## src/rtl/vfpu_unpack_if.sv

```systemverilog
// Operand stream into the VFPU unpack stage and the unpacked result stream out of it.
// master = producer/consumer side, slave = unpack stage.
interface vfpu_unpack_if #(
   parameter int unsigned FP_EXP_WIDTH         = 8,
   parameter int unsigned FP_MANT_WIDTH        = 23,
   parameter int unsigned FP_EXP_PRENORM_WIDTH = 10
);
   logic                                    in_valid_i;
   logic                                    in_ready_o;
   logic [FP_EXP_WIDTH+FP_MANT_WIDTH:0]     operand_i;
   logic                                    out_valid_o;
   logic                                    out_ready_i;
   logic                                    sign_o;
   logic [FP_EXP_PRENORM_WIDTH-1:0]         exponent_o;
   logic [FP_MANT_WIDTH:0]                  mantissa_o;
   logic                                    is_zero_o;
   logic                                    is_denormal_o;
   logic                                    is_inf_o;
   logic                                    is_nan_o;
   logic                                    is_snan_o;

   modport master (
      output in_valid_i, operand_i, out_ready_i,
      input  in_ready_o, out_valid_o, sign_o, exponent_o, mantissa_o,
             is_zero_o, is_denormal_o, is_inf_o, is_nan_o, is_snan_o
   );

   modport slave (
      input  in_valid_i, operand_i, out_ready_i,
      output in_ready_o, out_valid_o, sign_o, exponent_o, mantissa_o,
             is_zero_o, is_denormal_o, is_inf_o, is_nan_o, is_snan_o
   );
endinterface

```

## src/rtl/vfpu_unpack.sv

```systemverilog
// VFPU operand unpack / pre-normalization: two-stage elastic pipeline that splits packed
// single-precision words, classifies them and left-normalizes denormals.
module vfpu_unpack #(
   parameter int unsigned FP_EXP_WIDTH         = 8,
   parameter int unsigned FP_MANT_WIDTH        = 23,
   parameter int unsigned FP_EXP_PRENORM_WIDTH = 10
) (
   input logic          clk_i,
   input logic          rst_i,
   input logic          clear_i,
   vfpu_unpack_if.slave bus
);
   localparam int unsigned EW  = FP_EXP_WIDTH;
   localparam int unsigned MW  = FP_MANT_WIDTH;
   localparam int unsigned PW  = FP_EXP_PRENORM_WIDTH;
   localparam int unsigned LZW = $clog2(MW);

   if (PW < EW + 2) begin : g_bad_width
      $error("FP_EXP_PRENORM_WIDTH must be >= FP_EXP_WIDTH+2");
   end

   typedef struct packed {
      logic           sign;
      logic [EW-1:0]  exp;
      logic [MW-1:0]  frac;
      logic [LZW-1:0] lz;
      logic           is_zero;
      logic           is_denormal;
      logic           is_inf;
      logic           is_nan;
      logic           is_snan;
   } s1_t;

   typedef struct packed {
      logic          sign;
      logic [PW-1:0] exp;
      logic [MW:0]   mant;
      logic          is_zero;
      logic          is_denormal;
      logic          is_inf;
      logic          is_nan;
      logic          is_snan;
   } s2_t;

   logic [2:1] vld_pipe;
   s1_t        s1_d, s1_q;
   s2_t        s2_d, s2_q;
   logic       in_ready, push, s2_load;

   // Last write wins, so the result is the distance from the highest set bit to the MSB.
   function automatic logic [LZW-1:0] lzc(input logic [MW-1:0] f);
      lzc = '0;
      for (int i = 0; i < int'(MW); i++)
         if (f[i]) lzc = LZW'(int'(MW) - 1 - i);
   endfunction

   always_comb begin
      logic exp_zero, exp_ones, frac_zero;
      s1_d      = '0;
      s1_d.sign = bus.operand_i[EW+MW];
      s1_d.exp  = bus.operand_i[EW+MW-1:MW];
      s1_d.frac = bus.operand_i[MW-1:0];
      s1_d.lz   = lzc(s1_d.frac);
      exp_zero  = (s1_d.exp == '0);
      exp_ones  = &s1_d.exp;
      frac_zero = (s1_d.frac == '0);
      s1_d.is_zero     = exp_zero & frac_zero;
      s1_d.is_denormal = exp_zero & ~frac_zero;
      s1_d.is_inf      = exp_ones & frac_zero;
      s1_d.is_nan      = exp_ones & ~frac_zero;
      s1_d.is_snan     = exp_ones & ~frac_zero & ~s1_d.frac[MW-1];
   end

   // Normal, inf and NaN all pass {1, frac} with the raw exponent; only zero/denormal differ.
   always_comb begin
      s2_d             = '0;
      s2_d.sign        = s1_q.sign;
      s2_d.exp         = PW'(s1_q.exp);
      s2_d.mant        = {1'b1, s1_q.frac};
      s2_d.is_zero     = s1_q.is_zero;
      s2_d.is_denormal = s1_q.is_denormal;
      s2_d.is_inf      = s1_q.is_inf;
      s2_d.is_nan      = s1_q.is_nan;
      s2_d.is_snan     = s1_q.is_snan;
      if (s1_q.is_zero) begin
         s2_d.exp  = '0;
         s2_d.mant = '0;
      end else if (s1_q.is_denormal) begin
         s2_d.exp  = PW'(0) - PW'(s1_q.lz);
         s2_d.mant = {1'b0, s1_q.frac} << (s1_q.lz + LZW'(1));
      end
   end

   // Clear drops any offered operand, so advertising ready during it is harmless.
   assign in_ready = ~rst_i & (clear_i | ~vld_pipe[1] | ~vld_pipe[2] | bus.out_ready_i);
   assign push     = bus.in_valid_i & in_ready & ~clear_i;
   assign s2_load  = vld_pipe[1] & (~vld_pipe[2] | bus.out_ready_i);

   always_ff @(posedge clk_i) begin
      if (rst_i) begin
         vld_pipe <= '0;
         s1_q     <= '0;
         s2_q     <= '0;
      end else begin
         if (clear_i) begin
            vld_pipe <= '0;
         end else begin
            if (push)                 vld_pipe[1] <= 1'b1;
            else if (s2_load)         vld_pipe[1] <= 1'b0;
            if (s2_load)              vld_pipe[2] <= 1'b1;
            else if (bus.out_ready_i) vld_pipe[2] <= 1'b0;
         end
         if (push)    s1_q <= s1_d;
         if (s2_load) s2_q <= s2_d;
      end
   end

   assign bus.in_ready_o    = in_ready;
   assign bus.out_valid_o   = vld_pipe[2];
   assign bus.sign_o        = s2_q.sign;
   assign bus.exponent_o    = s2_q.exp;
   assign bus.mantissa_o    = s2_q.mant;
   assign bus.is_zero_o     = s2_q.is_zero;
   assign bus.is_denormal_o = s2_q.is_denormal;
   assign bus.is_inf_o      = s2_q.is_inf;
   assign bus.is_nan_o      = s2_q.is_nan;
   assign bus.is_snan_o     = s2_q.is_snan;
endmodule

```

## src/flat_wrapper.sv

```systemverilog
// flat-port wrapper written by rule: the top's interface ports become plain ports
module vfpu_unpack_flat 
#(
   parameter int unsigned FP_EXP_WIDTH         = 8,
   parameter int unsigned FP_MANT_WIDTH        = 23,
   parameter int unsigned FP_EXP_PRENORM_WIDTH = 10
)
  (clk_i, rst_i, clear_i, bus_in_valid_i, bus_operand_i, bus_out_ready_i, bus_in_ready_o, bus_out_valid_o, bus_sign_o, bus_exponent_o, bus_mantissa_o, bus_is_zero_o, bus_is_denormal_o, bus_is_inf_o, bus_is_nan_o, bus_is_snan_o);
  vfpu_unpack_if #(.FP_EXP_WIDTH(FP_EXP_WIDTH), .FP_MANT_WIDTH(FP_MANT_WIDTH), .FP_EXP_PRENORM_WIDTH(FP_EXP_PRENORM_WIDTH)) bus_i ();
  input logic clk_i;
  input logic rst_i;
  input logic clear_i;
  input wire logic [$bits(bus_i.in_valid_i)-1:0] bus_in_valid_i;
  input wire logic [$bits(bus_i.operand_i)-1:0] bus_operand_i;
  input wire logic [$bits(bus_i.out_ready_i)-1:0] bus_out_ready_i;
  output wire logic [$bits(bus_i.in_ready_o)-1:0] bus_in_ready_o;
  output wire logic [$bits(bus_i.out_valid_o)-1:0] bus_out_valid_o;
  output wire logic [$bits(bus_i.sign_o)-1:0] bus_sign_o;
  output wire logic [$bits(bus_i.exponent_o)-1:0] bus_exponent_o;
  output wire logic [$bits(bus_i.mantissa_o)-1:0] bus_mantissa_o;
  output wire logic [$bits(bus_i.is_zero_o)-1:0] bus_is_zero_o;
  output wire logic [$bits(bus_i.is_denormal_o)-1:0] bus_is_denormal_o;
  output wire logic [$bits(bus_i.is_inf_o)-1:0] bus_is_inf_o;
  output wire logic [$bits(bus_i.is_nan_o)-1:0] bus_is_nan_o;
  output wire logic [$bits(bus_i.is_snan_o)-1:0] bus_is_snan_o;
  assign bus_i.in_valid_i = bus_in_valid_i;
  assign bus_i.operand_i = bus_operand_i;
  assign bus_i.out_ready_i = bus_out_ready_i;
  assign bus_in_ready_o = bus_i.in_ready_o;
  assign bus_out_valid_o = bus_i.out_valid_o;
  assign bus_sign_o = bus_i.sign_o;
  assign bus_exponent_o = bus_i.exponent_o;
  assign bus_mantissa_o = bus_i.mantissa_o;
  assign bus_is_zero_o = bus_i.is_zero_o;
  assign bus_is_denormal_o = bus_i.is_denormal_o;
  assign bus_is_inf_o = bus_i.is_inf_o;
  assign bus_is_nan_o = bus_i.is_nan_o;
  assign bus_is_snan_o = bus_i.is_snan_o;
  vfpu_unpack #(.FP_EXP_WIDTH(FP_EXP_WIDTH), .FP_MANT_WIDTH(FP_MANT_WIDTH), .FP_EXP_PRENORM_WIDTH(FP_EXP_PRENORM_WIDTH)) u_core (.clk_i(clk_i), .rst_i(rst_i), .clear_i(clear_i), .bus(bus_i));
endmodule
```

## config.mk

```make
export PLATFORM = ihp-sg13g2
export DESIGN_NAME = vfpu_unpack_flat
export DESIGN_NICKNAME = d
export VERILOG_FILES = /design/src/rtl/vfpu_unpack_if.sv /design/src/rtl/vfpu_unpack.sv /design/src/flat_wrapper.sv
export SDC_FILE = /design/constraint.sdc
export NUM_CORES = 1
export LEC_CHECK = 0
export CORE_UTILIZATION = 50
export CTS_CLUSTER_DIAMETER = 50
export DETAILED_ROUTE_END_ITERATION = 12
export DONT_BUFFER_PORTS = 1
export PLACE_DENSITY = 0.67
export SLEW_MARGIN = 0
export SYNTH_ARGS = -nofsm -noshare
export SYNTH_HDL_FRONTEND = slang
export SYNTH_SLANG_ARGS = --single-unit
```

## constraint.sdc

```tcl
create_clock -name clk_i -period 1.56 [get_ports clk_i]
set_input_delay 0 -clock clk_i [delete_from_list [all_inputs] [get_ports clk_i]]
set_output_delay 0 -clock clk_i [all_outputs]
set_load 0.03 [all_outputs]
```

## ihp-sg13g2_excerpts/config.mk

```make
# From ihp-sg13g2/config.mk (excerpt)
# The design's config.mk overrides what is set with ?=.
export DONT_USE_CELLS += \
sg13g2_lgcp_1 \
sg13g2_sighold \
sg13g2_slgcp_1 \
sg13g2_dfrbp_2
export CORE_MARGIN ?= 17.5
export PLACE_DENSITY ?= 0.65
export MIN_ROUTING_LAYER    ?= Metal2
export MAX_ROUTING_LAYER    ?= Metal5
```

## ihp-sg13g2_excerpts/tech.lef

```lef
# From ihp-sg13g2/lef/sg13g2_tech.lef (excerpt)
LAYER Metal2
  TYPE ROUTING ;
  DIRECTION VERTICAL ;
  PITCH 0.48 ;
  WIDTH 0.20 ;
END Metal2
LAYER Metal3
  TYPE ROUTING ;
  DIRECTION HORIZONTAL ;
  PITCH 0.42 ;
  WIDTH 0.20 ;
END Metal3
LAYER Metal4
  TYPE ROUTING ;
  DIRECTION VERTICAL ;
  PITCH 0.48 ;
  WIDTH 0.20 ;
END Metal4
LAYER Metal5
  TYPE ROUTING ;
  DIRECTION HORIZONTAL ;
  PITCH 0.42 ;
  WIDTH 0.20 ;
END Metal5
# From ihp-sg13g2/lef/sg13g2_stdcell.lef (excerpt)
SITE CoreSite
  CLASS CORE ;
  SIZE 0.48 BY 3.78 ;
END CoreSite
```

## ihp-sg13g2_excerpts/setRC.tcl

```tcl
# From ihp-sg13g2/setRC.tcl (excerpt)
# Resistance in kohm and capacitance in pF, per um of wire. Final timing uses extracted values instead.
set_layer_rc -layer Metal2 -resistance 2.53519E-03 -capacitance 1.69121E-04
set_layer_rc -layer Metal3 -resistance 1.54329E-03 -capacitance 1.82832E-04
set_layer_rc -layer Metal4 -resistance 6.31424E-04 -capacitance 1.66454E-04
set_layer_rc -layer Metal5 -resistance 6.84051E-04 -capacitance 8.57431E-05
set_wire_rc -signal -resistance 2.07259E-03 -capacitance 1.73072E-04
set_wire_rc -clock -resistance 2.48603E-03 -capacitance 1.44812E-04
```

## ihp-sg13g2_excerpts/cells.lib

```liberty
/* An excerpt, not the whole library; the values are those that the flow read. It holds, for a
   selection of cell families, the type with the most total area after synthesis of run 1. It also
   covers part of the worst setup path after synthesis of run 1. Some of that path's arcs have their
   delay table, in full. Further tables are examples, with their first few index points only.
   Everything else is left out. */
/* ihp-sg13g2/lib/sg13g2_stdcell_typ_1p20V_25C.lib */
library (sg13g2_stdcell_typ_1p20V_25C) {
  delay_model : table_lookup;
  capacitive_load_unit (1,pf);
  leakage_power_unit : "1pW";
  time_unit : "1ns";
  voltage_unit : "1V";
  nom_temperature : 25;
  nom_voltage : 1.2;
  operating_conditions (sg13g2_stdcell_typ_1p20V_25C) {
    process : 1;
    temperature : 25;
    voltage : 1.2;
  }
  lu_table_template (TIMING_DELAY_7x7ds1) {
    variable_1 : input_net_transition;
    variable_2 : total_output_net_capacitance;
  }
  power_lut_template (passive_POWER_7x1ds1) {
    variable_1 : input_transition_time;
  }
  cell (sg13g2_buf_8) {
    area : 23.5872;
    pin (X) {
      direction : "output";
      function : "A";
      timing () {
        related_pin : "A";
        timing_sense : positive_unate;
        timing_type : combinational;
        cell_rise (TIMING_DELAY_7x7ds1) {
          index_1 ("0.0186, 0.0966, 0.174, 0.3294, 0.6408, 1.263, 2.5074");
          index_2 ("0.001, 0.1872, 0.312, 0.5184, 0.864, 1.44, 2.4");
          values ( \
            "0.0558704, 0.128711, 0.172578, 0.244419, 0.365035, 0.565099, 0.898737", \
            "0.0936785, 0.167695, 0.211413, 0.283443, 0.403843, 0.604508, 0.938082", \
            "0.118276, 0.194256, 0.23788, 0.309986, 0.430223, 0.630608, 0.964049", \
            "0.153844, 0.234287, 0.277558, 0.348997, 0.468887, 0.668695, 1.00243", \
            "0.202884, 0.292883, 0.335451, 0.406911, 0.526009, 0.725633, 1.05896", \
            "0.269509, 0.377137, 0.419155, 0.489546, 0.608051, 0.806617, 1.13888", \
            "0.359444, 0.487487, 0.536873, 0.606497, 0.725066, 0.923544, 1.25452" \
          );
        }
      }
    }
    pin (A) {
      direction : "input";
      capacitance : 0.00856578;
      rise_capacitance : 0.00870885;
      fall_capacitance : 0.00842272;
    }
  }
  cell (sg13g2_dfrbpq_1) {
    area : 48.9888;
    cell_leakage_power : 510.516;
    pin (Q) {
      direction : "output";
      function : "IQ";
    }
    pin (CLK) {
      direction : "input";
      capacitance : 0.00276968;
      rise_capacitance : 0.00296935;
      fall_capacitance : 0.00253673;
      internal_power () {
        rise_power (passive_POWER_7x1ds1) {
          index_1 ("0.0186, 0.0966, 0.174");
          values ( \
            "0.0110468, 0.0106605, 0.0106869" \
          );
        }
      }
    }
    pin (D) {
      direction : "input";
      capacitance : 0.00141962;
      rise_capacitance : 0.00140953;
      fall_capacitance : 0.00142972;
    }
    pin (RESET_B) {
      direction : "input";
      capacitance : 0.00508666;
      rise_capacitance : 0.00509659;
      fall_capacitance : 0.00507838;
    }
    ff (IQ,IQN) {
      clear : "RESET_B'";
      clocked_on : "CLK";
      next_state : "D";
    }
  }
  cell (sg13g2_mux4_1) {
    area : 38.1024;
    cell_leakage_power : 464.975;
    pin (X) {
      direction : "output";
      function : "(A0*(!S0*!S1))+(A1*(S0*!S1))+(A2*(!S0*S1))+(A3*(S0*S1))";
    }
    pin (A0) {
      direction : "input";
      capacitance : 0.0027824;
      rise_capacitance : 0.00282588;
      fall_capacitance : 0.00273892;
    }
    pin (A1) {
      direction : "input";
      capacitance : 0.00275974;
      rise_capacitance : 0.00280055;
      fall_capacitance : 0.00271894;
    }
    pin (A2) {
      direction : "input";
      capacitance : 0.00278105;
      rise_capacitance : 0.0028228;
      fall_capacitance : 0.0027393;
    }
    pin (A3) {
      direction : "input";
      capacitance : 0.00284281;
      rise_capacitance : 0.00288339;
      fall_capacitance : 0.00280222;
    }
    pin (S0) {
      direction : "input";
      capacitance : 0.00824878;
      rise_capacitance : 0.00983066;
      fall_capacitance : 0.0066669;
    }
    pin (S1) {
      direction : "input";
      capacitance : 0.00501805;
      rise_capacitance : 0.0050733;
      fall_capacitance : 0.0049628;
    }
  }
  cell (sg13g2_nand2_1) {
    area : 7.2576;
    cell_leakage_power : 81.2456;
    pin (Y) {
      direction : "output";
      function : "!(A*B)";
    }
    pin (A) {
      direction : "input";
      capacitance : 0.00288593;
      rise_capacitance : 0.00292764;
      fall_capacitance : 0.00284422;
    }
    pin (B) {
      direction : "input";
      capacitance : 0.00297812;
      rise_capacitance : 0.00309603;
      fall_capacitance : 0.0028602;
    }
  }
  cell (sg13g2_o21ai_1) {
    area : 9.072;
    cell_leakage_power : 126.64;
    pin (Y) {
      direction : "output";
      function : "!((A1+A2)*B1)";
    }
    pin (A1) {
      direction : "input";
      capacitance : 0.00337155;
      rise_capacitance : 0.00346418;
      fall_capacitance : 0.00327892;
    }
    pin (A2) {
      direction : "input";
      capacitance : 0.0033406;
      rise_capacitance : 0.00352754;
      fall_capacitance : 0.00315366;
    }
    pin (B1) {
      direction : "input";
      capacitance : 0.00320963;
      rise_capacitance : 0.00329962;
      fall_capacitance : 0.00311964;
    }
  }
  cell (sg13g2_xnor2_1) {
    area : 14.5152;
    pin (Y) {
      direction : "output";
      function : "!(A^B)";
      timing () {
        related_pin : "B";
        timing_sense : non_unate;
        timing_type : combinational;
        cell_rise (TIMING_DELAY_7x7ds1) {
          index_1 ("0.0186, 0.0966, 0.174, 0.3294, 0.6408, 1.263, 2.5074");
          index_2 ("0.001, 0.0234, 0.039, 0.0648, 0.108, 0.18, 0.3");
          values ( \
            "0.04714, 0.18021, 0.270233, 0.418857, 0.667403, 1.08137, 1.77114", \
            "0.0754391, 0.216223, 0.306536, 0.455278, 0.70431, 1.11826, 1.80917", \
            "0.0931871, 0.250497, 0.341779, 0.490536, 0.739384, 1.15429, 1.84316", \
            "0.117208, 0.310498, 0.410206, 0.56315, 0.812356, 1.22616, 1.91621", \
            "0.149833, 0.402467, 0.524303, 0.697577, 0.959387, 1.37655, 2.06584", \
            "0.191337, 0.52849, 0.685582, 0.903255, 1.20989, 1.66133, 2.36013", \
            "0.243792, 0.692733, 0.905899, 1.19166, 1.58563, 2.13011, 2.91259" \
          );
        }
      }
    }
    pin (A) {
      direction : "input";
      capacitance : 0.00562179;
      rise_capacitance : 0.00565498;
      fall_capacitance : 0.0055886;
    }
    pin (B) {
      direction : "input";
      capacitance : 0.00508831;
      rise_capacitance : 0.00510961;
      fall_capacitance : 0.00506701;
    }
  }
}
```

---- Word-level counts from Yosys, hierarchy flattened ----
Cells that the tools add are included.
operators by class
  add/subtract/negate cells ............... 2
  shift operators ......................... 1
  multiplexer cells ....................... 29
  bitwise logic cells ..................... 19
  reduce and logical (&&, ||, !) cells .... 6
operator list
  cell                   count
  $mux W5                23
  $mux W34               2
  $shl A23 B5 Y24        1
  $logic_not A23 Y1      1
  $and A1 B1 Y1          9
  $logic_not A8 Y1       1
  $reduce_and A8 Y1      1
  $not A1 Y1             6
  $sub A1 B5 Y6 const A  1
  $add A5 B1 Y5 const B  1
  $mux W1                4
  $or A1 B1 Y1           4
  $reduce_bool A2 Y1     2
  $reduce_or A2 Y1       1
word-level totals
  register bits ........................... 84
  bits of input ports ..................... 37
  output and inout port bits .............. 42
  word-level logic and storage cells ...... 76

---- Depth between registers and ports, before layout ----
Gate-level depths: netlist of run 1.
  depth after elaboration ................. 23
  gate-level depth with buffers ........... 9
  gate-level depth less buffers ........... 6

---- Worst setup path after synthesis of run 1 ----
No wires, ideal clock.
  kind .................................... reg2reg
  start point ............................. register u_core.s1_q[7] (netlist name)
  end point ............................... register u_core.s2_q, in the netlist u_core.bus.mantissa_o[23]
  library setup time ...................... 138 ps
  arrival time ............................ 1287 ps
  required time ........................... 1422 ps
  slack ................................... 134 ps
  stages on the path, launching flop included .. 8
  path buffers ............................ 2
  path through ............................ dfrbpq_1 buf_16 nand3_1 xnor2_1 buf_8 mux4_1 a22oi_1 a221oi_1
between the ends
  word-level cells in the longest chain between the ends .. 4
RTL lines
  what                    line                text
  start, declared         vfpu_unpack.sv:46   s1_t s1_d, s1_q;
  start signal, assigned  vfpu_unpack.sv:102  s1_q <= '0;
  start signal, assigned  vfpu_unpack.sv:113  if (push) s1_q <= s1_d;
  $add A5 B1 Y5           vfpu_unpack.sv:90   s2_d.mant = {1'b0, s1_q.frac} << (s1_q.lz + LZW'(1));
  $shl A23 B5 Y24         vfpu_unpack.sv:90
  $mux W34                vfpu_unpack.sv:88   end else if (s1_q.is_denormal) begin
  $mux W34                vfpu_unpack.sv:85   if (s1_q.is_zero) begin
  end signal, assigned    vfpu_unpack.sv:103  s2_q <= '0;
  end signal, assigned    vfpu_unpack.sv:114  if (s2_load) s2_q <= s2_d;
  end, declared           vfpu_unpack.sv:47   s2_t s2_d, s2_q;
No other way between the ends.
A chain may end at the register's enable or synchronous reset.

---- Worst setup path in the final report of run 1 ----
  start point ............................. register u_core.s1_q[7] (netlist name)
  end point ............................... register u_core.s2_q, in the netlist u_core.bus.mantissa_o[22]
The elaborated chain is that of the path after synthesis.

---- The excerpt's cells in the synthesized netlist of run 1 ----
instances and area
  cell type                      count  total area (sq um)
  dfrbpq_1                       83     4066.1
  mux4_1                         23     876.4
  o21ai_1                        60     544.3
  nand2_1                        72     522.5
  xnor2_1                        7      101.6
  buf_8                          4      94.3
  types not in the excerpt (27)  376    3760.2
  all cells                      625    9965.4

---- Slew, load and delay along the worst setup path after synthesis of run 1 ----
No wires, ideal clock.
start of the path
  kind .................................... reg2reg
  clock arrival at the launching flip-flop .. 0.0000 ns
arcs
  cell type  arc     edges       slew at the input (ns)  fanout  output load (pF)  arc delay (ns)
  dfrbpq_1   CLK->Q  rise->rise  0.0000                  1       0.0173            0.1948
  buf_16     A->X    rise->rise  0.0798                  9       0.0299            0.0913
  nand3_1    C->Y    rise->fall  0.0242                  3       0.0131            0.1322
  xnor2_1    B->Y    fall->rise  0.1368                  5       0.0386            0.3223
  buf_8      A->X    rise->rise  0.3445                  10      0.0459            0.1757
  mux4_1     S0->X   rise->fall  0.0496                  1       0.0030            0.2179
  a22oi_1    A2->Y   fall->rise  0.0387                  1       0.0031            0.0814
  a221oi_1   B2->Y   rise->fall  0.0697                  1       0.0014            0.0715
end of the path
  arrival time ............................ 1.2872 ns
  required time ........................... 1.4217 ns
  slack ................................... 0.1345 ns

==> results of run 1 <==
-- state kept, by name, indices dropped and copies added, names as in the netlist --
signal,count
u_core.vld_pipe,2
u_core.bus.is_snan_o,1
u_core.bus.is_zero_o,1
u_core.s1_q,42
u_core.bus.sign_o,1
u_core.bus.is_inf_o,1
u_core.bus.is_denormal_o,1
u_core.bus.mantissa_o,24
u_core.bus.exponent_o,9
u_core.bus.is_nan_o,1
-- worst max-delay path, delay by kind of cell (launching register included) --
kind	cells	cell delay, ns
compound gates	2	0.24
xor+xnor	1	0.24
buf+inv	1	0.12
flops	1	0.28
simple gates	3	0.47
-- area by class of cell --
class | count | area (µm²)
Multi-Input combinational cell | 461 | 5200
Clock buffer | 17 | 749
Clock inverter | 13 | 70.8
Inverter | 24 | 132
Tie cell | 83 | 602
Fill cell | 922 | 6360
Sequential cell | 83 | 4070
Timing Repair Buffer | 160 | 1960
-- cells in the mapped netlist (3+ instances only) --
cell      count  area share
buf_1        42       0.031
and2_1       12       0.011
nor2b_1      14       0.013
nand2_1      72       0.052
nand2b_1     28       0.025
a22oi_1      29       0.032
dfrbpq_1     83        0.41
nand3_1      11       0.010
inv_1        24       0.013
xnor2_1       7       0.010
nor4_1       10       0.011
o21ai_1      60       0.055
a21o_1       15       0.019
a21oi_1      37       0.034
and3_1        3      0.0038
a221oi_1     17       0.025
nor2_1       50       0.036
nand3b_1     10       0.013
buf_8         4      0.0095
mux2_1       26       0.047
buf_2         8      0.0073
or2_1         5      0.0046
mux4_1       23       0.088
nor3_1       23       0.021
-- through the flow --
stage	setup WS [ns]	total power [mW]
finish	0.0926	5.79
global route	0.00270	5.95
CTS	0.00851	5.80
detailed placement	0.0419	3.39
global placement	0.0915	3.38
floorplan	0.134	3.32
-- final timing paths --
check / slack (ns) / end / cells past startpoint
setup / recovery: 0.09 / u_core.bus.mantissa_o[22] / 7
hold / removal: 0.02 / u_core.s1_q[5] / 4
setup reg to reg: 0.09 / u_core.bus.mantissa_o[22] / 7
hold reg to reg: 0.31 / u_core.bus.exponent_o[7] / 2
-- power breakdown --
| part | switching, mW | internal [mW] |
|---|---|---|
| Clock | 0.727 | 1.56 |
| Sequential | 0.0699 | 2.96 |
| Combinational | 0.212 | 0.259 |
-- kinds of logic (layout without fill, tap and decap cells) --
| group | count (synthesis) | after routing |
|---|---|---|
| other | 1 | 83 |
| muxes | 49 | 49 |
| DFF | 83 | 83 |
| and+or+nand+nor | 246 | 246 |
| buffers and inverters | 80 | 214 |
| AOI/OAI and AO/OA | 158 | 158 |
| xor gates and xnor gates | 8 | 8 |
-- repair_timing --
action	CTS	global route
setup endpoints to repair	0	53
resized for setup	0	8
endpoints found under the hold margin	83	0
setup buffers	0	8
hold buffers	76	0
-- per-layer routing --
| layer | vias up | global-route usage | routed length, µm |
|---|---|---|---|
| Metal4 | 7 | 0.00219 | 1200 |
| Metal2 | 2465 | 0.247 | 11500 |
| Metal1 | 2653 | - | - |
| Metal5 | - | 0 | 39 |
| Metal3 | 207 | 0.166 | 11200 |
==> qor.yml, run 1 <==
status: "finished with violations"
violations: "max-fanout violations"
fin_cells: 841
vdd_drop_max_mv: 17.8
fin_area_mm2: 0.0128
syn_area_mm2: 0.00997
die-height_um: 176
synthXorXnorAreaFrac: 0.0117
synth_ff_type: "dfrbpq_1"
hp-class: "in -> reg"
synth_cell_types: 33
clock_latency_ns: 0.30
cts_sinks: 83
synth_compound_gate_area_share: 0.164
worst-setup-path-type: "reg -> reg"
cpPeakStageDelay_ns: 0.28
die_area_mm2: 0.0310
die_x_um: 176
setup_viol: 0
min_period_over_period: 0.941
antenna_found_initial: 0
coreArea_mm2: 0.0191
fmax_mhz: 681
rows: 36
power_leakage_nw: 483
worstHoldStart: "bus_operand_i[11]"
drtIter0Drc: 399
drc: 0
p_per_area_mw_per_mm2: 453
ys_warn_count: 1
rsz0062_at_grt: "false"
relSlewSlack: 0.862
path_clk_slew_ns: 0.03
drv_fanout: 1
synth_comb_area_leader: "simple AND/OR/NAND/NOR gates"
clock_path_buffers: 2
grt_max_degree: 43
final_hold_viol_count: 0
cts_buffers: 17
gp_congestion: 0.525
post-route-min-period_ns: 1.47
grt_pass1_wl_mm: 35.9
syn_area_per_cell_um2: 15.9
path_cells: "nand3_1 > buf_1 > xor2_1 > nor2_1 > a21oi_1 > nand3b_1 > a21o_1"
cp.arrival_ns: 1.65
tightest_slew_ns: 0.346
taps: 0
port_buffers: 0
dpl.cell_count: 719
io_pins: 79
wirelength_mm: 24.0
start_util: 0.521
num_antenna_cells: 0
root_buffer: "buf_8"
skew_ns: 0.00668
cts.htree.levels: 4
r2r_start: "u_core.s1_q[7]"
startpoint: "u_core.s1_q[7]"
fin_setup_tns_ns: 0
endpoint_kind: "register"
ant_nets: 0
hold-worst-slack_ns: 0.0156
drt-pass1-iter-count: 4
utilization: 0.668
dr_total_vias: 5332
maxCapViolCount: 0
synth_mux_area_frac: 0.135
grt_pass1_vias: 5279
vias_per_cell: 6.34
layout_common_cells: "tiehi, dfrbpq_1, dlygate4sd3_1"
dpl.hpwl_mm: 16.9
syn2layout_area_growth_pct: 28.3
layout.nets: 867
yosysSeqAreaShare: 0.408
grt_usage: 0.102
ys_ff_latch: 83
drive_above_1_share: 0.0488
crit_fanout: 8
netlist_instances: 625
tritoncts: "built"
place_area_mm2: 0.0106
layout_commonest_cell: "tiehi"
yosys.area_share.simple: 0.211
cp_slowest_cell: "dfrbpq_1"
routedWlPerCell_um: 28.5
critPathLaunchType: "register"
required_ns: 1.75
grt.overflow.total: 0
slew_viol_final: 0
Note: power is estimated with default switching activity, not from simulation.
==> run 2: changes to the inputs <==
--- a/config.mk
+++ b/config.mk
@@ -5,11 +5,11 @@
 export SDC_FILE = /design/constraint.sdc
 export NUM_CORES = 1
 export LEC_CHECK = 0
-export CORE_UTILIZATION = 50
+export CORE_UTILIZATION = 40
 export CTS_CLUSTER_DIAMETER = 50
 export DETAILED_ROUTE_END_ITERATION = 12
 export DONT_BUFFER_PORTS = 1
-export PLACE_DENSITY = 0.67
+export SKIP_CTS_REPAIR_TIMING = 1
 export SLEW_MARGIN = 0
 export SYNTH_ARGS = -nofsm -noshare
 export SYNTH_HDL_FRONTEND = slang
==> run 2 against run 1 <==
The run ends with negative hold slack, max-fanout violations, negative setup slack unresolved. Clock skew rose by 0.0096 ns. Die area rose by 20%. Sequential power barely moved. Wire length rose by 0.24%. Clock power barely moved. Critical endpoint is now u_core.s1_q[8].
==> qor.yml, run 2 (synthesis gave the netlist of run 1 again) <==
status: "finished with violations"
violations: "negative hold slack, max-fanout violations, negative setup slack"
required_ns: 1.75  # about the same
cts_sinks: 83  # unchanged
layout.nets: 849  # -2.1%
clock_latency_ns: 0.31  # about the same
tightest_slew_ns: 0.617  # +0.270 ns
startpoint: "bus_operand_i[22]"
fmax_mhz: 636  # -6.7%
drc: 0  # unchanged
grt_pass1_vias: 5108  # -3.2%
grt.overflow.total: 0  # unchanged
r2r_cells: 6  # -1
clock_path_buffers: 2  # unchanged
taps: 0  # unchanged
endpoint_kind: "register"
wirelength_mm: 24.1  # +0.24%
vdd_drop_max_mv: 17.2  # -3.5%
cts.htree.levels: 4  # unchanged
largest-register: "u_core.s1_q"
pwr-share-seq: 0.525  # +0.002
grt_usage: 0.0811  # -0.0205
rsz0062_at_grt: "true"
fin_cells: 823  # -2.1%
ant_nets: 0  # unchanged
grt_max_degree: 83  # +93%
r2r_start: "u_core.vld_pipe[1]"
p_comb_frac: 0.081  # about the same
power.switching_mw: 0.998  # -1.1%
num_antenna_cells: 0  # unchanged
drt-pass1-iter-count: 4  # unchanged
coreArea_mm2: 0.0244  # +27%
switching_share: 0.173  # -0.00140
intPower_mw: 4.77  # -0.14%
dpl.cell_count: 718  # -0.14%
worstHoldStart: "rst_i"
setup_viol: 1  # +1
layout_common_cells: "tiehi, dfrbpq_1, nand2_1"
largest_reg_flops: 42  # unchanged
tritoncts: "built"
slew_viol_final: 0  # unchanged
hp-class: "in -> reg"
dpl.hpwl_mm: 17.8  # +5.2%
gp_congestion: 0.522  # -0.65%
seqCellArea_mm2: 0.00407  # unchanged
relSlewSlack: 0.754  # -0.108
clock_power_share: 0.394  # about the same
drtIter0Drc: 373  # -6.5%
start_util: 0.408  # -0.112
dr_total_vias: 5228  # -2.0%
routedWlPerCell_um: 29.2  # +2.4%
die_area_mm2: 0.0372  # +20%
grt_pass1_wl_mm: 34.1  # -5.1%
syn2layout_area_growth_pct: 26.2
utilization: 0.516  # -0.152
place_area_mm2: 0.0105  # -0.51%
die_x_um: 193  # +9.5%
vias_per_cell: 6.35  # +0.19%
post-route-min-period_ns: 1.57  # +0.105 ns
min_path_cells: 3  # -1
die-height_um: 193  # +9.5%
antenna_found_initial: 0  # unchanged
min_period_over_period: 1.01  # +0.0674
cp.arrival_ns: 1.76  # +0.11 ns
io_pins: 79  # unchanged
drv_fanout: 4  # +3
multi_input_area_mm2: 0.00521  # +0.17%
fin_area_mm2: 0.0126  # -1.6%
power_leakage_nw: 818  # +69%
cts_buffers: 17  # unchanged
port_buffers: 0  # unchanged
hold-worst-slack_ns: -0.115  # -0.131 ns
fillers: 1371  # +49%
maxCapViolCount: 0  # unchanged
worst-setup-path-type: "in -> reg"
skew_ns: 0.0163  # +0.00959 ns
final_hold_viol_count: 25  # +25
root_buffer: "buf_8"
p_per_area_mw_per_mm2: 458  # +1.3%
path_clk_slew_ns: 0.03  # about the same
crit_fanout: 5  # -3
drive_above_1_share: 0.0462  # -0.00258
critPathLaunchType: "input port"
rows: 41  # +14%
layout_commonest_cell: "tiehi"
worst_slack_ns: -0.0126  # -0.105 ns
-- run 2: cell count changes in the layout (fill, tap and decap cells not counted), moves of 2 or more --
cell           before  now
dlygate4sd3_1      76   66
buf_1              65   61
buf_8               6    2
buf_2              14   11
buf_16             16   18
-- run 2: critical path, stage by stage --
cell and delay [ns]:
dlygate4sd3_1 0.45, nor4_1 0.12, dlygate4sd3_1 0.42, nand2_1 0.10, nor2_1 0.12, a22oi_1 0.09
nor2_1 0.07, dlygate4sd3_1 0.40
-- run 2: metrics by stage --
| step | power (mW) | TNS, ns | setup WS, ns |
|---|---|---|---|
| floorplan | 3.32 | 0 | 0.134 |
| global placement | 3.37 | 0 | 0.0864 |
| detailed placement | 3.38 | 0 | 0.0410 |
| CTS | 5.66 | 0 | 0.0435 |
| global route | 5.94 | -0.0213 | -0.00958 |
| finish | 5.77 | -0.0126 | -0.0126 |
-- run 2: power by group through the flow --
stage / Sequential (mW) / Clock, mW / Combinational [mW]
after floorplan: 3.02 / 0 / 0.296
after global placement: 3.05 / 0 / 0.322
after detailed placement: 3.05 / 0 / 0.327
after CTS: 3.03 / 2.30 / 0.328
after global routing: 3.03 / 2.40 / 0.507
final: 3.03 / 2.27 / 0.469
-- run 2: final timing paths --
path,endpoint,slack (ns)
setup / recovery,u_core.s1_q[8],-0.01
hold / removal,u_core.bus.mantissa_o[21],-0.12
setup reg to reg,u_core.s1_q[8],0.05
hold reg to reg,u_core.bus.is_snan_o,0.30
-- run 2: layout make-up --
| type | instances | area share |
|---|---|---|
| multi-input cells | 461 | 0.414 |
| repair buffers | 142 | 0.139 |
| clock buffers | 17 | 0.0596 |
| flip-flops and latches | 83 | 0.323 |
| inverters | 24 | 0.0104 |
| clock inverters | 13 | 0.00562 |
| tie cells | 83 | 0.0479 |
-- run 2: per-layer routing --
layer | global-route usage | vias up | wire, µm
Metal1 | - | 2614 | -
Metal2 | 0.182 | 2426 | 11800
Metal3 | 0.143 | 184 | 11200
Metal4 | 0.00252 | 4 | 1090
Metal5 | 0 | - | 9
==> run 3: changes to the inputs <==
--- a/config.mk
+++ b/config.mk
@@ -6,6 +6,7 @@
 export NUM_CORES = 1
 export LEC_CHECK = 0
 export CORE_UTILIZATION = 40
+export CTS_BUF_LIST = sg13g2_buf_8
 export CTS_CLUSTER_DIAMETER = 50
 export DETAILED_ROUTE_END_ITERATION = 12
 export DONT_BUFFER_PORTS = 1
==> run 3 against run 2 <==
The run ends with negative hold slack, max-fanout violations unresolved. Power is 16% lower. Clock power is 39% lower. Sequential cell count stayed put. Cell count is 2.4% lower. Clock-buffer cell count stayed put. First-iteration DRC count is 15% lower. Register-to-register slack hardly changed. Fmax is 4.7% higher. Critical path type is now reg -> reg. Largest cell class unchanged.
==> qor.yml, run 3 (synthesis gave the netlist of run 1 again) <==
status: "finished with violations"
violations: "negative hold slack, max-fanout violations"
vias_per_cell: 6.37  # +0.35%
setup_viol: 0  # -1
startpoint: "u_core.s1_q[5]"
skew_ns: 0.00795  # -0.00832 ns
syn2layout_area_growth_pct: 19.2
antenna_found_initial: 0  # unchanged
wl_metal3_mm: 11.1  # -0.77%
cpPeakStageDelay_ns: 0.31  # -0.14 ns
cts.htree.levels: 4  # unchanged
fmax_mhz: 666  # +4.7%
fin_setup_tns_ns: 0  # +0.0126 ns
grt_max_degree: 83  # unchanged
layout_commonest_cell: "tiehi"
clock_path_buffers: 2  # unchanged
worst-setup-path-type: "reg -> reg"
slew_viol_final: 0  # unchanged
gp_congestion: 0.522  # unchanged
taps: 0  # unchanged
r2r_start: "u_core.s1_q[5]"
grt.overflow.total: 0  # unchanged
layout.nets: 829  # -2.4%
routedWlPerCell_um: 29.3  # +0.12%
relSlewSlack: 0.766  # +0.0116
place_area_mm2: 0.0105  # unchanged
r2r_slack_ns: 0.06  # about the same
tritoncts: "built"
path_cells: "buf_1 > buf_1 > mux4_1 > mux2_1 > mux2_1 > a221oi_1 > nor3_1"
largest_reg_flops: 42  # unchanged
grt_pass1_vias: 5080  # -0.55%
cts_sinks: 83  # unchanged
start_util: 0.408  # unchanged
min_period_over_period: 0.963  # -0.0451
drc: 0  # unchanged
wirelength_mm: 23.5  # -2.3%
path_clk_slew_ns: 0.03  # about the same
die_area_mm2: 0.0372  # unchanged
p_total_mw: 4.85  # -16%
hp-class: "in -> reg"
vdd_drop_max_mv: 11.3  # -34%
required_ns: 1.67  # -0.08 ns
route.metal4.wl_um: 966  # -11%
io_pins: 79  # unchanged
coreArea_mm2: 0.0244  # unchanged
die-height_um: 193  # unchanged
num_antenna_cells: 0  # unchanged
ant_nets: 0  # unchanged
largest-register: "u_core.s1_q"
dr_total_vias: 5119  # -2.1%
cp_slowest_cell: "mux4_1"
port_buffers: 0  # unchanged
final_hold_viol_count: 20  # -20%
drt-pass1-iter-count: 4  # unchanged
rsz0062_at_grt: "false"
fin_area_mm2: 0.0119  # -5.6%
drv_fanout: 3  # -1
tightest_slew_ns: 0.587  # -0.0292 ns
min_path_cells: 2  # -1
cts_buffers: 17  # unchanged
clock_latency_ns: 0.24  # -0.07 ns
drive_above_1_share: 0.0436  # -0.00259
dpl.hpwl_mm: 17.8  # unchanged
hold-worst-slack_ns: -0.0635  # +0.0520 ns
worst_setup_path_endpoint: "u_core.bus.mantissa_o[9]"
layout_common_cells: "tiehi, dfrbpq_1, nand2_1"
post-route-min-period_ns: 1.50  # -0.0703 ns
crit_fanout: 7  # +2
critPathLaunchType: "register"
wl_metal2_mm: 11.3  # -3.4%
cp.arrival_ns: 1.62  # -0.14 ns
p_per_area_mw_per_mm2: 408  # -11%
rows: 41  # unchanged
reg2reg_to: "u_core.bus.mantissa_o[9]"
r2r_cells: 7  # +1
root_buffer: "buf_8"
endpoint_kind: "register"
maxCapViolCount: 0  # unchanged
grt_usage: 0.0806  # -0.000530
grt_pass1_wl_mm: 33.9  # -0.55%
drtIter0Drc: 317  # -15%
power_leakage_nw: 838  # +2.4%
die_x_um: 193  # unchanged
-- run 3: cell count changes in the layout (fill, tap and decap cells not counted), sizes merged --
cell | previous run | this run
buf | 93 | 91
dlygate4sd3 | 66 | 48
-- run 3: worst min-delay path by stage --
stage	startpoint	to	slack, ns
final	rst_i	u_core.bus.mantissa_o[0]	-0.06
after global routing	rst_i	u_core.bus.mantissa_o[21]	-0.03
after CTS	rst_i	u_core.s1_q[33]	-0.17
after detailed placement	rst_i	u_core.s1_q[33]	0.1
after global placement	rst_i	u_core.s1_q[33]	0.09
after floorplan	bus_operand_i[8]	u_core.s1_q[18]	0.1
-- run 3: worst max-delay path, delay by kind of cell, from the launching register on --
kind | cells | cell delay (ns)
AOI/OAI and AO/OA | 1 | 0.15
buffers and inverters | 2 | 0.33
DFF | 1 | 0.23
muxes | 3 | 0.61
and+or+nand+nor | 1 | 0.07
-- run 3: metrics by stage --
step	utilization	worst slack [ns]	cells
floorplan	-	0.134	707
CTS	0.450	0.0335	748
global placement	0.431	0.0864	718
detailed placement	0.431	0.0410	718
global route	0.487	0.00248	803
finish	0.487	0.0577	803
-- run 3: layout make-up --
type                    count  area, µm²
clock buffers              17        401
multi-input cells         461       5210
fillers                  1439      12500
flip-flops and latches     83       4070
clock inverters            13       70.8
repair buffers            122       1400
tie cells                  83        602
inverters                  24        131
-- run 3: power breakdown --
part	switching, mW	total (mW)	internal [mW]
clock network	0.575	1.39	0.818
registers	0.0693	3.02	2.96
logic	0.205	0.432	0.227
-- run 3: per-layer routing --
metal,share of wire,track usage,vias to the layer above
Metal2,0.48,0.180,2386
Metal5,0.0027,0,-
Metal1,-,-,2574
Metal3,0.47,0.143,154
Metal4,0.041,0.00192,5
